--- config.mk ---
export PLATFORM = ihp-sg13g2
export DESIGN_NAME = keypad_scanner_flat
export DESIGN_NICKNAME = d
export VERILOG_FILES = /design/src/rtl/keypad_scanner_if.sv /design/src/rtl/keypad_scanner.sv /design/src/flat_wrapper.sv
export SDC_FILE = /design/constraint.sdc
export NUM_CORES = 1
export LEC_CHECK = 0
export CAP_MARGIN = 40
export CORE_MARGIN = 30
export CORE_UTILIZATION = 50
export CTS_CLUSTER_SIZE = 8
export DETAILED_ROUTE_END_ITERATION = 10
export DONT_BUFFER_PORTS = 1
export PLACE_DENSITY = 0.7
export RECOVER_POWER = 100
export SYNTH_ARGS = -nofsm -noshare
export SYNTH_HDL_FRONTEND = slang
export SYNTH_SLANG_ARGS = --single-unit
--- constraint.sdc ---
create_clock -name Clk1 -period 1.2 [get_ports Clk1]
set_input_delay 0.12 -clock Clk1 [delete_from_list [all_inputs] [get_ports Clk1]]
set_output_delay 0.12 -clock Clk1 [all_outputs]
set_load 0.03 [all_outputs]
--- src/rtl/keypad_scanner_if.sv ---
// Keypad matrix lines plus the key-code/flag pair handed to the controller.
// The scanner takes the master side; the keypad and controller take the slave side.
interface keypad_scanner_if;
   logic [3:0] Col;
   logic [3:0] Row;
   logic [3:0] NumIn;
   logic       Flag;
   logic       KeyValid;

   modport master (input Col, output Row, output NumIn, output Flag, output KeyValid);
   modport slave  (output Col, input Row, input NumIn, input Flag, input KeyValid);
endinterface

--- src/rtl/keypad_scanner.sv ---
// 4x4 matrix keypad scanner: row scan, press/release debounce, and one key code per press.
// Flag stays high while a debounced key is held; NumIn is stable across its falling edge.
module keypad_scanner #(
   parameter int SCAN_DIV = 4,
   parameter int DEB_CNT  = 8
) (
   input  logic             Clk1,
   input  logic             Rst_n,
   keypad_scanner_if.master kp
);

   localparam int CMAX = (SCAN_DIV > DEB_CNT) ? SCAN_DIV : DEB_CNT;
   localparam int CW   = $clog2(CMAX + 1);
   localparam logic [CW-1:0] DWELL_LAST = CW'(SCAN_DIV - 1);
   localparam logic [CW-1:0] DEB_LAST   = CW'(DEB_CNT - 1);

   typedef enum logic [1:0] {SCAN, PDEB, HELD, RDEB} state_t;

   state_t        state;
   logic [3:0]    col_meta;
   logic [3:0]    col_s;
   logic [3:0]    cap;
   logic [1:0]    row_idx;
   logic [1:0]    row_next;
   logic [3:0]    row_next_pat;
   logic [CW-1:0] dwell;
   logic [CW-1:0] deb;

   function automatic logic single_low(input logic [3:0] v);
      return (v == 4'b1110) || (v == 4'b1101) || (v == 4'b1011) || (v == 4'b0111);
   endfunction

   function automatic logic [1:0] col_index(input logic [3:0] v);
      case (v)
         4'b1110: return 2'd0;
         4'b1101: return 2'd1;
         4'b1011: return 2'd2;
         default: return 2'd3;
      endcase
   endfunction

   function automatic logic [3:0] key_code(input logic [1:0] r, input logic [1:0] c);
      case ({r, c})
         4'h0: return 4'd1;
         4'h1: return 4'd2;
         4'h2: return 4'd3;
         4'h3: return 4'd10;
         4'h4: return 4'd4;
         4'h5: return 4'd5;
         4'h6: return 4'd6;
         4'h7: return 4'd11;
         4'h8: return 4'd7;
         4'h9: return 4'd8;
         4'hA: return 4'd9;
         4'hB: return 4'd12;
         4'hC: return 4'd14;
         4'hD: return 4'd0;
         4'hE: return 4'd15;
         default: return 4'd13;
      endcase
   endfunction

   function automatic logic [CW-1:0] sat_inc(input logic [CW-1:0] x);
      return (x == '1) ? x : x + 1'b1;
   endfunction

   always_comb begin
      row_next     = row_idx + 2'd1;
      row_next_pat = ~(4'b0001 << row_next);
   end

   always_ff @(posedge Clk1 or negedge Rst_n) begin
      if (!Rst_n) begin
         col_meta    <= '1;
         col_s       <= '1;
         cap         <= '1;
         state       <= SCAN;
         row_idx     <= '0;
         dwell       <= '0;
         deb         <= '0;
         kp.Row      <= 4'b1110;
         kp.NumIn    <= '0;
         kp.Flag     <= 1'b0;
         kp.KeyValid <= 1'b0;
      end else begin
         col_meta    <= kp.Col;
         col_s       <= col_meta;
         kp.KeyValid <= 1'b0;
         case (state)
            SCAN: begin
               // Sample only on the last dwell cycle so the synchroniser has settled on this row.
               if (dwell == DWELL_LAST) begin
                  dwell <= '0;
                  if (single_low(col_s)) begin
                     cap   <= col_s;
                     deb   <= '0;
                     state <= PDEB;
                  end else begin
                     row_idx <= row_next;
                     kp.Row  <= row_next_pat;
                  end
               end else begin
                  dwell <= sat_inc(dwell);
               end
            end
            PDEB: begin
               if (col_s == cap) begin
                  if (deb == DEB_LAST) begin
                     deb      <= '0;
                     kp.NumIn <= key_code(row_idx, col_index(cap));
                     kp.Flag  <= 1'b1;
                     state    <= HELD;
                  end else begin
                     deb <= sat_inc(deb);
                  end
               end else begin
                  deb     <= '0;
                  row_idx <= row_next;
                  kp.Row  <= row_next_pat;
                  state   <= SCAN;
               end
            end
            HELD: begin
               if (col_s == 4'b1111) begin
                  deb   <= '0;
                  state <= RDEB;
               end
            end
            RDEB: begin
               if (col_s == 4'b1111) begin
                  if (deb == DEB_LAST) begin
                     deb         <= '0;
                     kp.Flag     <= 1'b0;
                     kp.KeyValid <= 1'b1;
                     row_idx     <= row_next;
                     kp.Row      <= row_next_pat;
                     state       <= SCAN;
                  end else begin
                     deb <= sat_inc(deb);
                  end
               end else begin
                  state <= HELD;
               end
            end
            default: state <= SCAN;
         endcase
      end
   end

endmodule
--- src/flat_wrapper.sv ---
// flat-port wrapper written by rule: the top's interface ports become plain ports
module keypad_scanner_flat 
#(
   parameter int SCAN_DIV = 4,
   parameter int DEB_CNT  = 8
)
  (Clk1, Rst_n, kp_Col, kp_Row, kp_NumIn, kp_Flag, kp_KeyValid);
  keypad_scanner_if kp_i ();
  input  logic Clk1;
  input  logic Rst_n;
  input wire logic [$bits(kp_i.Col)-1:0] kp_Col;
  output wire logic [$bits(kp_i.Row)-1:0] kp_Row;
  output wire logic [$bits(kp_i.NumIn)-1:0] kp_NumIn;
  output wire logic [$bits(kp_i.Flag)-1:0] kp_Flag;
  output wire logic [$bits(kp_i.KeyValid)-1:0] kp_KeyValid;
  assign kp_i.Col = kp_Col;
  assign kp_Row = kp_i.Row;
  assign kp_NumIn = kp_i.NumIn;
  assign kp_Flag = kp_i.Flag;
  assign kp_KeyValid = kp_i.KeyValid;
  keypad_scanner #(.SCAN_DIV(SCAN_DIV), .DEB_CNT(DEB_CNT)) u_core (.Clk1(Clk1), .Rst_n(Rst_n), .kp(kp_i));
endmodule
### Yosys cells after proc, flatten, opt, wreduce, memory -nomap -nowiden

Memory sizes are Yosys's and may differ from the RTL's. A register that Yosys moved wholly into a read port is not among the register bits.
Cells that the tools add are included.

| operators by class | value |
|---|---|
| multipliers | 0 |
| equality and inequality tests | 28 |
| add/sub/neg operators | 3 |
| shift operators | 1 |
| muxes and demuxes | 42 |
| bitwise gates (word level) | 1 |
| reductions and logical operators | 14 |
| magnitude comparators | 0 |
| divide/modulo/power cells | 0 |

Operators by type and width:

| kind | count |
|---|---|
| 4-bit 2-to-1 mux | 14 |
| 4-bit == test (second input constant) | 9 |
| 2-bit 2-to-1 mux | 15 |
| 2-bit by 1-bit != test with 1-bit output (second input constant) | 8 |
| 4-bit case mux with 4 select lines | 1 |
| 2-bit case mux with 3 select lines | 2 |
| 4-bit case mux with 3 select lines | 1 |
| 5-bit AND reduction | 2 |
| 4-bit by 1-bit adder with 4-bit output (second input constant) | 2 |
| 4-bit by 3-bit == test with 1-bit output (second input constant) | 2 |
| 2-bit case mux with 4 select lines | 1 |
| 1-bit 2-to-1 mux | 7 |
| 3-bit AND reduction | 2 |
| 6-bit AND reduction | 1 |
| 2-bit == test (second input constant) | 2 |
| 4-bit by 2-bit == test with 1-bit output (second input constant) | 1 |
| 4-bit == test | 1 |
| 2-bit != test (second input constant) | 2 |
| 4-bit inverter | 1 |
| 4-bit AND reduction | 1 |
| 1-bit by 2-bit << shifter with 4-bit output (first input constant) | 1 |
| 1-bit logical OR | 3 |
| 3-bit by 2-bit != test with 1-bit output (second input constant) | 1 |
| 3-bit != test (second input constant) | 1 |
| 8 further kinds | 8 |

| storage, ports and cells | value |
|---|---|
| flip-flop bits (word level) | 30 |
| memories kept | 1 |
| bits in writable memories | 0 |
| ROM bits | 64 |
| latch bits | 0 |
| bits of input ports | 6 |
| output and inout port bits | 10 |
| word-level logic and storage cells | 100 |

Memories:

| name | words | width | rd ports | clocked after memory_dff | wr ports | line | RTL |
|---|---|---|---|---|---|---|---|
| (no name shown) | 16 | 4 | 1 | 1 | 0 | keypad_scanner.sv:43 | `case ({r, c})` |

### Depth between registers and ports, before layout

Gate-level depths: netlist of the first run.

| depth | value |
|---|---|
| depth in word-level cells | 7 |
| gate-level depth with buffers | 7 |

### Least setup slack after synthesis of the first run

OpenSTA, ideal clock, no wires.

| timing | value |
|---|---|
| path type | register to register |
| from | reg u_core.cap[1] |
| to | reg, netlist name u_core.kp.Row[0] |
| required time | 1.078 ns |
| cell stages (with the launch flop) | 8 |
| path slack | 0.039 ns |
| setup time | 0.122 ns |
| data arrival time | 1.039 ns |
| period minus slack after synthesis | 1.161 ns |
| path through | dfrbpq_1 buf_8 xor2_1 nor4_2 nor2_1 a221oi_1 buf_2 mux2_1 |

| between the ends | value |
|---|---|
| longest elaborated chain between the ends | 3 |

RTL lines:

| element | line | RTL |
|---|---|---|
| from (decl) | keypad_scanner.sv:22 | `logic [3:0] cap;` |
| from (signal assigned) | keypad_scanner.sv:95 | `cap <= col_s;` |
| 4-bit == test | keypad_scanner.sv:107 | `if (col_s == cap) begin` |
| 2-bit != test (no source line) | - |  |
| 6-bit AND reduction (no source line) | - |  |

No other way between the ends.
A chain may end at the register's enable or synchronous reset.

### Worst setup path after layout of the first run

| timing | value |
|---|---|
| from | reg u_core.col_s[0] |
| to | reg, netlist name u_core.kp.NumIn[0] |

| between the ends | value |
|---|---|
| longest elaborated chain between the ends | 2 |

RTL lines:

| element | line | RTL |
|---|---|---|
| from (decl) | keypad_scanner.sv:21 | `logic [3:0] col_s;` |
| from (signal assigned) | keypad_scanner.sv:87 | `col_s <= col_meta;` |
| 4-bit == test | keypad_scanner.sv:107 |  |
| 3-bit AND reduction (no source line) | - |  |

No other way between the ends.

==> summary.md, run 1 <==
| Metric | Value |
|---|---|
| Outcome | complete, but fails checks |
| Failing checks | max-fanout violations |
| Reg2reg path depth | 6 |
| Sequential element share of the synthesized area | 0.525 |
| CTS buffer count | 9 |
| Total GRT Usage | 0.0394 |
| Routed wire per std cell | roughly 24 µm |
| DPL Wire Length | roughly 4 mm |
| Pre-Repair DR Iteration Count | 4 |
| Initial antenna violation count | 0 |
| Flops & latches, synth | 34 |
| Vias | ~1.4k |
| Worst-margin pin slew | 453 ps |
| RR Endpoint | u_core.kp.NumIn[0] |
| Design area | approximately 3600 µm² |
| Pwr/cell area | just over 1000 nW/µm² |
| Syn_area_per_cell | about 17 µm² |
| GP Congestion | just over 0.5 |
| Period minus WS final | between 1000 and 1500 ps |
| Post-synthesis cell type count | 28 |
| Register area | 1670 µm² |
| P&R area growth vs syn | 13.6% |
| Largest net degree at the start of global routing | 35 |
| Post-synth top flop | dfrbpq_1 |
| Overall routed net length | about 5.5 mm |
| Core Rows | 21 |
| Fraction of layout cells with a size suffix above 1 | 0.0973 |
| WHS Path Cells | 0 |
| TritonCTS clock tree | done |
| Die ar. | around 20000 µm² |
| Setup violators final | 0 |
| Htree depth | 3 |
| Clk_skew | ~5.9 ps |
| Critical Path Source Type | flip-flop |
| Max_slew headroom | 0.819 |
| Unrepaired setup endpoints after global routing | true |
| Top cells by area, synth | dfrbpq_1 53%, mux2_1 8.0%, o21ai_1 4.0%, inv_1 3.3%, a21oi_1 3.1% |
| Final Max Tran Viols | 0 |
| Most frequent cells after synthesis | 34 x dfrbpq_1, 19 x inv_1, 14 x mux2_1, 14 x o21ai_1, 12 x nor2_1 |
| Synth top area share | 0.525 |
| Post-DR vias/cell | ~6.3 |
| Clock transition at path regs | ~40 ps |
| Post-synthesis instance total | ~180 |
| Placed cell area | between 3000 and 4000 µm² |
| First-pass GRT wire length | about 8.5 mm |
| Root buffer cell | buf_4 |
| Routed Antenna Nets | 0 |
| Min-delay worst type | reg -> reg |
| Wl on Metal2 | 3.00 mm |
| Fin. Hold Viols | 0 |
| Metal4 wire length | around 200 µm |
| Die outline height | 140 µm |
| Hold_sp | u_core.col_meta[3] |
| Pins over their fanout limit | 2 |
| Fmax | between 800 and 900 MHz |
| Net count, final | 228 |
| Arrival time worst endpoint | about 1300 ps |
| Hold Slack | roughly 190 ps |
| Multi-input gate area | approximately 1300 µm² |
| WL Metal3 | about 2.3 mm |
| Tapcells | 0 |
| Fillers | around 340 |
| CTS Buffer Depth | 2 |
| Synth warn | 1 |
| Number of global-route vias before repair | 1406 |
| WHS Endpoint | u_core.col_s[3] |
| Leak | 185 nW |
| Crit Path Category | reg -> reg |
| Starting Density | 0.504 |
| GR Overflow Total | 0 |
| Crit. End Element | flip-flop |
| Initial DRC count | approximately 80 |
| Worst-path maximum fanout | 5 |
| Most numerous cell in the Yosys netlist | dfrbpq_1 |
| Post-route DRC violation count | 0 |
| Syn nets | 190 |
| ANT cells | 0 |
| Fin crit share | 0.977 |
| Clock Sinks | 34 |
| Post-synth top area cell | dfrbpq_1 |
| Synth Cell Area | 3170 µm² |
| Die Wd | between 100 and 150 µm |
| Max VDD drop | 7.01 mV |
| Max Cap Viol | 0 |
| R2r setup slk | ~28 ps |
| Critical path required time | roughly 1300 ps |
| CORE AREA | 6290 µm² |
| Skew-Pair Late Insertion Delay | approximately 230 ps |
| Ports | 16 |
| I/O Buffers | 0 |
| FF-to-FF Start | u_core.col_s[0] |
## how the worst max path moves through the flow
stage	end	slack [ps]	cells after the start	startpoint
6_report	u_core.kp.NumIn[0]	30	6	u_core.col_s[0]
5_1_grt	u_core.kp.NumIn[0]	-40	6	u_core.col_s[0]
4_1_cts	u_core.kp.Row[0]	0.2	7	u_core.col_s[2]
3_5_place_dp	u_core.kp.Row[0]	-120	5	u_core.col_s[3]
3_3_place_gp	u_core.kp.Row[3]	-90	5	u_core.col_s[1]
2_1_floorplan	u_core.kp.Row[0]	40	7	u_core.cap[1]
## where the power goes
group | total [mW] | internal, mW | switching [mW]
combinational | 1.13 | 0.516 | 0.613
clock | 0.555 | 0.289 | 0.266
sequential | 2.00 | 1.84 | 0.154
## area by class of cell
cell class,instances,area share
Clock inverter,6,0.00906
Timing Repair Buffer,34,0.0896
Inverter,19,0.0287
Clock buffer,9,0.0363
Multi-Input combinational cell,124,0.373
Sequential cell,34,0.464
## through the flow
step                power [mW]  cells  setup TNS, ps   util  setup WS (ps)
global placement          3.01    196           -391  0.514          -87.4
floorplan                 2.87    184              0      -           38.8
global route              3.88    226           -247  0.573          -42.8
finish                    3.68    226              0  0.573           27.9
detailed placement        3.08    196           -541  0.514           -125
CTS                       3.67    218              0  0.558          0.197
## registers in the layout, indices dropped and copies added (netlist names)
register and flops:
u_core.row_idx 2, u_core.cap 4, u_core.deb 4, u_core.kp.NumIn 4, u_core.kp.Flag 1, u_core.col_s 4
u_core.dwell 4, u_core.kp.Row 4, u_core.kp.KeyValid 1, u_core.col_meta 4, u_core.state 2
## critical path: stages (launching register included)
cell and delay, ps:
dfrbpq_2 210, xor2_1 110, nor4_2 170, buf_2 130, nand2b_1 100, nor2_2 140, mux2_1 200
## what timing repair did
item                                    CTS  global route
resized for setup                         2             6
hold buffers                              6             2
gates cloned                              0             0
hold endpoints to repair                  5            17
pin swaps                                 2             3
endpoints found under the setup margin    7            14
setup buffers                             1             6
## cells by family after synthesis
| logic type | synth area share |
|---|---|
| compound gates | 0.116 |
| xor+xnor | 0.0320 |
| buf+inv | 0.0566 |
| flops | 0.525 |
| mux | 0.0801 |
| simple gates | 0.190 |
## layout by cell type, fill, tap and decap left out, types with 4 or more instances in the layout
cell type / instances
or2_1: 5
buf_4: 9
dfrbpq_1: 31
nand2b_1: 6
buf_1: 24
nand3_1: 8
nand2_1: 8
nor3_1: 6
a21o_1: 4
nor2b_1: 7
dlygate4sd3_1: 8
mux2_1: 14
xor2_1: 4
a21oi_1: 10
a22oi_1: 7
inv_1: 25
nor2_1: 11
o21ai_1: 14
## per-layer routing
metal   GRT usage  share of wire
Metal2      0.104           0.55
Metal3     0.0591           0.41
Metal4          0          0.037
Metal5          0              0
No activity file was read; power rests on OpenSTA's default activity.
==> run 2, diff against run 1 <==
Settings changed: SETUP_SLACK_MARGIN set to 0.05.
==> run 2 against run 1 <==
Design area is 1.8% lower. Power is 0.57% higher. Routed wire length is 6.4% lower. Core utilization is 1.0 points lower. Sequential power hardly changed. Highest routed layer unchanged. Die area stayed put. Via count is 5.5% lower. Clock power is 3% higher. Non-clock buffer count is 7 lower. Setup slack worse by 7.6 ps. Combinational power hardly changed. Sequential cell count stayed put. The flow still finishes with violations (max-fanout violations). Largest cell class unchanged.
==> summary.md, run 2 (synthesized netlist as in run 1, its figures left out) <==
| Metric | Value |
|---|---|
| Outcome | complete, but fails checks |
| Failing checks | max-fanout violations |
| Htree depth | 3 |
| Leak | 192 nW |
| Hold_sp | u_core.col_meta[2] |
| Ports | 16 |
| Setup violators final | 0 |
| Most frequent cells in the layout | 31 x dfrbpq_1, 25 x inv_1, 20 x buf_1 |
| WHS Path Cells | 0 |
| Crit path largest cell delay | 230 ps |
| CORE AREA | roughly 6300 µm² |
| Layout Utilization | 0.563 |
| Worst-path maximum fanout | 5 |
| Die Wd | 140 µm |
| Root buffer cell | buf_4 |
| Starting Density | 0.504 |
| RR Endpoint | u_core.kp.Row[3] |
| CTS buffer count | 9 |
| Fmax | 848 MHz |
| Setup WS pre-CTS | -1.02 ps |
| Critical Path Source Type | flip-flop |
| Total GRT Usage | 0.0377 |
| Tapcells | 0 |
| ANT cells | 0 |
| GP Congestion | 0.500 |
| Crit Path Category | reg -> reg |
| I/O Buffers | 0 |
| Routed wire per std cell | around 23 µm |
| Clk_skew | ~6.3 ps |
| Pre-Repair DR Iteration Count | 5 |
| Clock transition at path regs | 40 ps |
| FF-to-FF Start | u_core.col_s[1] |
| Dpl cells | 193 |
| Post-DR vias/cell | 6.18 |
| Min-delay worst type | reg -> reg |
| Hold Slack | ~190 ps |
| Fin crit share | 0.983 |
| Vias | approximately 1.4k |
| Post-route DRC violation count | 0 |
| Reg2reg path depth | 6 |
| Max VDD drop | a little over 7 mV |
| Pins over their fanout limit | 2 |
| Total power | ~3.7 mW |
| Final cell count without fillers | 219 |
| Period minus WS final | 1180 ps |
| Fraction of layout cells with a size suffix above 1 | 0.0822 |
| Fin. Hold Viols | 0 |
| CP cell instances | xor2_1 > nor4_2 > nor2_1 > a221oi_1 > buf_8 > mux2_1 |
| P&R area growth vs syn | 11.6% |
| Number of global-route vias before repair | 1356 |
| Initial DRC count | 76 |
| First-pass GRT wire length | slightly above 8 mm |
| Worst-margin pin slew | about 560 ps |
| Final worst slack | around 20 ps |
| Skew-Pair Late Insertion Delay | 230 ps |
| R2r setup slk | 20 ps |
| Final Max Tran Viols | 0 |
| Die outline height | approximately 140 µm |
| Max_slew headroom | 0.775 |
| Leading cell type in the layout, fill and taps excluded | dfrbpq_1 |
| Clock Sinks | 34 |
| Initial antenna violation count | 0 |
| CTS Buffer Depth | 2 |
| DPL Wire Length | 3.76 mm |
| GR Overflow Total | 0 |
| Unrepaired setup endpoints after global routing | true |
| Slowest CP cell | a221oi_1 |
| Pwr/cell area | about 1000 nW/µm² |
| Largest net degree at the start of global routing | 35 |
| Overall routed net length | a little over 5 mm |
| Die ar. | between 15000 and 20000 µm² |
| Max Cap Viol | 0 |
| TritonCTS clock tree | done |
| Arrival time worst endpoint | ~1300 ps |
| Routed Antenna Nets | 0 |
| Core Rows | 21 |
| Net count, final | about 220 |
| WHS Endpoint | u_core.col_s[2] |
| Fillers | 336 |
| Crit. End Element | flip-flop |
| Critical path required time | around 1300 ps |
## run 2: area by class of cell
class	instances	area, µm²	area share
Clock buffer	9	131	0.0369
Clock inverter	6	32.7	0.00923
Inverter	19	103	0.0292
Multi-Input combinational cell	124	1330	0.377
Sequential cell	34	1670	0.472
Timing Repair Buffer	27	267	0.0754
## run 2: where the power goes
group / switching (mW) / total (mW) / internal [mW]
Combinational: 0.606 / 1.14 / 0.539
Sequential: 0.147 / 1.99 / 1.84
Clock: 0.279 / 0.569 / 0.289
## run 2: how the worst max path moves through the flow
stage / start / end / slack (ps) / depth (start not counted)
2_1_floorplan: u_core.cap[2] / u_core.kp.Row[0] / 60 / 6
3_3_place_gp: u_core.col_s[0] / u_core.kp.Row[0] / 20 / 6
3_5_place_dp: u_core.col_s[0] / u_core.kp.Row[3] / -1 / 6
4_1_cts: u_core.col_s[1] / u_core.kp.Row[3] / 10 / 6
5_1_grt: u_core.col_s[1] / u_core.kp.Row[2] / -40 / 6
6_report: u_core.col_s[1] / u_core.kp.Row[3] / 20 / 6
## run 2: metal layers
layer	wire, µm	vias up	GRT usage
Metal4	153	0	0
Metal3	2200	25	0.0564
Metal2	2790	610	0.0994
Metal1	-	718	-
Metal5	0	-	0
## run 2: repair_timing
item | in CTS | in global routing
pin swaps | 3 | 5
hold endpoints to repair | 4 | 21
setup buffers | 2 | 3
hold buffers | 4 | 2
endpoints found under the setup margin | 10 | 14
gates resized for setup | 3 | 3
## run 2: metrics by stage
| stage | setup TNS [ps] | area (µm²) |
|---|---|---|
| 2_1_floorplan | 0 | 3170 |
| 3_3_place_gp | 0 | 3230 |
| 3_5_place_dp | -1.02 | 3230 |
| 4_1_cts | 0 | 3480 |
| 5_1_grt | -309 | 3540 |
| 6_report | 0 | 3540 |
## run 2: critical path: cells and delay by family, from the launching register on
family                 cells  cell delay (ps)
AND/OR/NAND/NOR            2              230
XOR/XNOR                   1              110
AO/OA/AOI/OAI              1              230
multiplexers               1              150
flip-flops                 1              210
buffers and inverters      1              140
==> run 3, diff against run 2 <==
Settings changed: REMOVE_ABC_BUFFERS set to 1.
==> run 3 against run 2 <==
The flow still finishes with violations (max-fanout violations). Register-to-register slack worse by 20 ps. Die area did not move. Sequential share of layout area shrank 0.82 points. Largest power group unchanged.
==> summary.md, run 3 (synthesized netlist as in run 1, its figures left out) <==
| Metric | Value |
|---|---|
| Largest net degree at the start of global routing | 35 |
| Failing checks | max-fanout violations |
| Pwr/cell area | ~1000 nW/µm² |
| Clock share of power | 0.150 |
| Final cell count without fillers | between 200 and 250 |
| Setup violators final | 0 |
| Net count, final | approximately 230 |
| First-pass GRT wire length | slightly above 8 mm |
| GR Overflow Total | 0 |
| Leading cell type in the layout, fill and taps excluded | dfrbpq_1 |
| Number of global-route vias before repair | 1355 |
| Sw Ratio | 0.283 |
| Critical path required time | roughly 1300 ps |
| Clock Sinks | 34 |
| Sequential cell fraction of total power | 0.535 |
| R2r setup slk | 0.7 ps |
| WL Metal3 | about 2.2 mm |
| Pre-Repair DR Iteration Count | 4 |
| Most frequent cells in the layout | 28 x dfrbpq_1, 25 x inv_1, 24 x buf_1 |
| Crit path launch | u_core.col_s[0] |
| Die outline height | about 140 µm |
| Post-route DRC violation count | 0 |
| Clock transition at path regs | approximately 40 ps |
| WHS Endpoint | u_core.col_s[2] |
| Total power | approximately 3.7 mW |
| Die ar. | about 20000 µm² |
| Htree depth | 3 |
| Clk_skew | around 7.5 ps |
| Skew-Pair Late Insertion Delay | around 220 ps |
| Routed wire per std cell | roughly 24 µm |
| Starting Density | 0.504 |
| CTS Buffer Depth | 2 |
| Min-delay worst type | reg -> reg |
| Routed Antenna Nets | 0 |
| Initial DRC count | 108 |
| Worst-margin pin slew | slightly above 400 ps |
| Max Cap Viol | 0 |
| Fraction of layout cells with a size suffix above 1 | 0.124 |
| CORE AREA | around 6300 µm² |
| GP Congestion | ~0.5 |
| P&R area growth vs syn | 13.9% |
| Worst-path maximum fanout | 5 |
| FF-to-FF Start | u_core.col_s[0] |
| Max VDD drop | between 8 and 9 mV |
| I/O Buffers | 0 |
| Fin. Hold Viols | 0 |
| P_sw | approximately 1.1 mW |
| Core Rows | 21 |
| Fmax | approximately 830 MHz |
| Wl on Metal2 | roughly 2.9 mm |
| Hold_sp | u_core.col_meta[2] |
| Initial antenna violation count | 0 |
| Final Max Tran Viols | 0 |
| Dpl cells | a little under 200 |
| CTS buffer count | 9 |
| Reg2reg path depth | 6 |
| ANT cells | 0 |
| Tapcells | 0 |
| RR Endpoint | u_core.kp.Row[0] |
| Leak | roughly 190 nW |
| WHS Path Cells | 0 |
| Post-DR vias/cell | 6.28 |
| Vias | roughly 1.4k |
| Unrepaired setup endpoints after global routing | true |
| Critical Path Source Type | flip-flop |
| Comb pwr share | 0.315 |
| Root buffer cell | buf_4 |
| P_int | around 2.7 mW |
| Crit. End Element | flip-flop |
| Fin crit share | 0.999 |
| DPL Wire Length | around 3.7 mm |
| Overall routed net length | 5.34 mm |
| Crit Path Category | reg -> reg |
| Ports | 16 |
| Period minus WS final | ~1200 ps |
| Outcome | complete, but fails checks |
| Max_slew headroom | 0.837 |
| Total GRT Usage | 0.0379 |
| TritonCTS clock tree | done |
| Metal4 wire length | between 200 and 250 µm |
| Arrival time worst endpoint | roughly 1300 ps |
| Pins over their fanout limit | 2 |
| Die Wd | roughly 140 µm |
==> run 3: layer usage <==
metal | global-route usage | up-vias | part of all wire
Metal1 | - | 732 | -
Metal2 | 0.0998 | 628 | 0.55
Metal3 | 0.0564 | 52 | 0.40
Metal4 | 0.000701 | 0 | 0.046
Metal5 | 0 | - | 0
==> run 3: how the worst max path moves through the flow <==
stage          slack, ps  cells past startpoint          endpoint
6_report             0.7                      6  u_core.kp.Row[0]
5_1_grt              -70                      6  u_core.kp.Row[1]
3_5_place_dp         -30                      6  u_core.kp.Row[0]
4_1_cts                1                      6  u_core.kp.Row[0]
3_3_place_gp          -5                      6  u_core.kp.Row[1]
2_1_floorplan       -100                      5  u_core.kp.Row[0]
==> run 3: cell type report <==
| type | count | area (µm²) |
|---|---|---|
| multi-input combinational | 124 | 1360 |
| clock buffer | 9 | 131 |
| inverter | 19 | 103 |
| timing repair buffer | 33 | 307 |
| sequential | 34 | 1680 |
| fill | 341 | 2670 |
| clock inverter | 6 | 32.7 |
==> run 3: metrics by stage <==
stage,setup TNS (ps),instance area [µm²],hold slack (ps),util,worst slack (ps)
finish,0,3610,192,0.575,0.677
global route,-436,3610,189,0.575,-66.1
CTS,0,3480,5.21,0.554,1.17
detailed placement,-115,3210,175,0.511,-31.6
global placement,-10.6,3210,172,0.511,-5.12
floorplan,-424,3100,171,-,-95.8
==> run 3: worst max-delay path: stages (launching register included) <==
cell      delay (ps)
dfrbpq_2         220
xnor2_1          140
nor3_2           110
nor3_1            80
a221oi_1         190
buf_2            160
mux2_1           180
==> run 3: timing repair <==
item / CTS / global route
endpoints found under the hold margin: 4 / 15
pin swaps: 1 / 4
setup endpoints to repair: 9 / 17
setup buffers: 3 / 7
resized for setup: 6 / 8
hold buffers: 4 / 3
cloned: 0 / 0
==> run 3: power groups by stage <==
stage	Sequential [mW]	Clock, mW	Combinational [mW]
2_1_floorplan	2.03	0	0.746
3_3_place_gp	2.00	0	1.03
3_5_place_dp	2.01	0	1.06
4_1_cts	1.99	0.579	1.09
5_1_grt	2.01	0.622	1.28
6_report	1.99	0.559	1.17
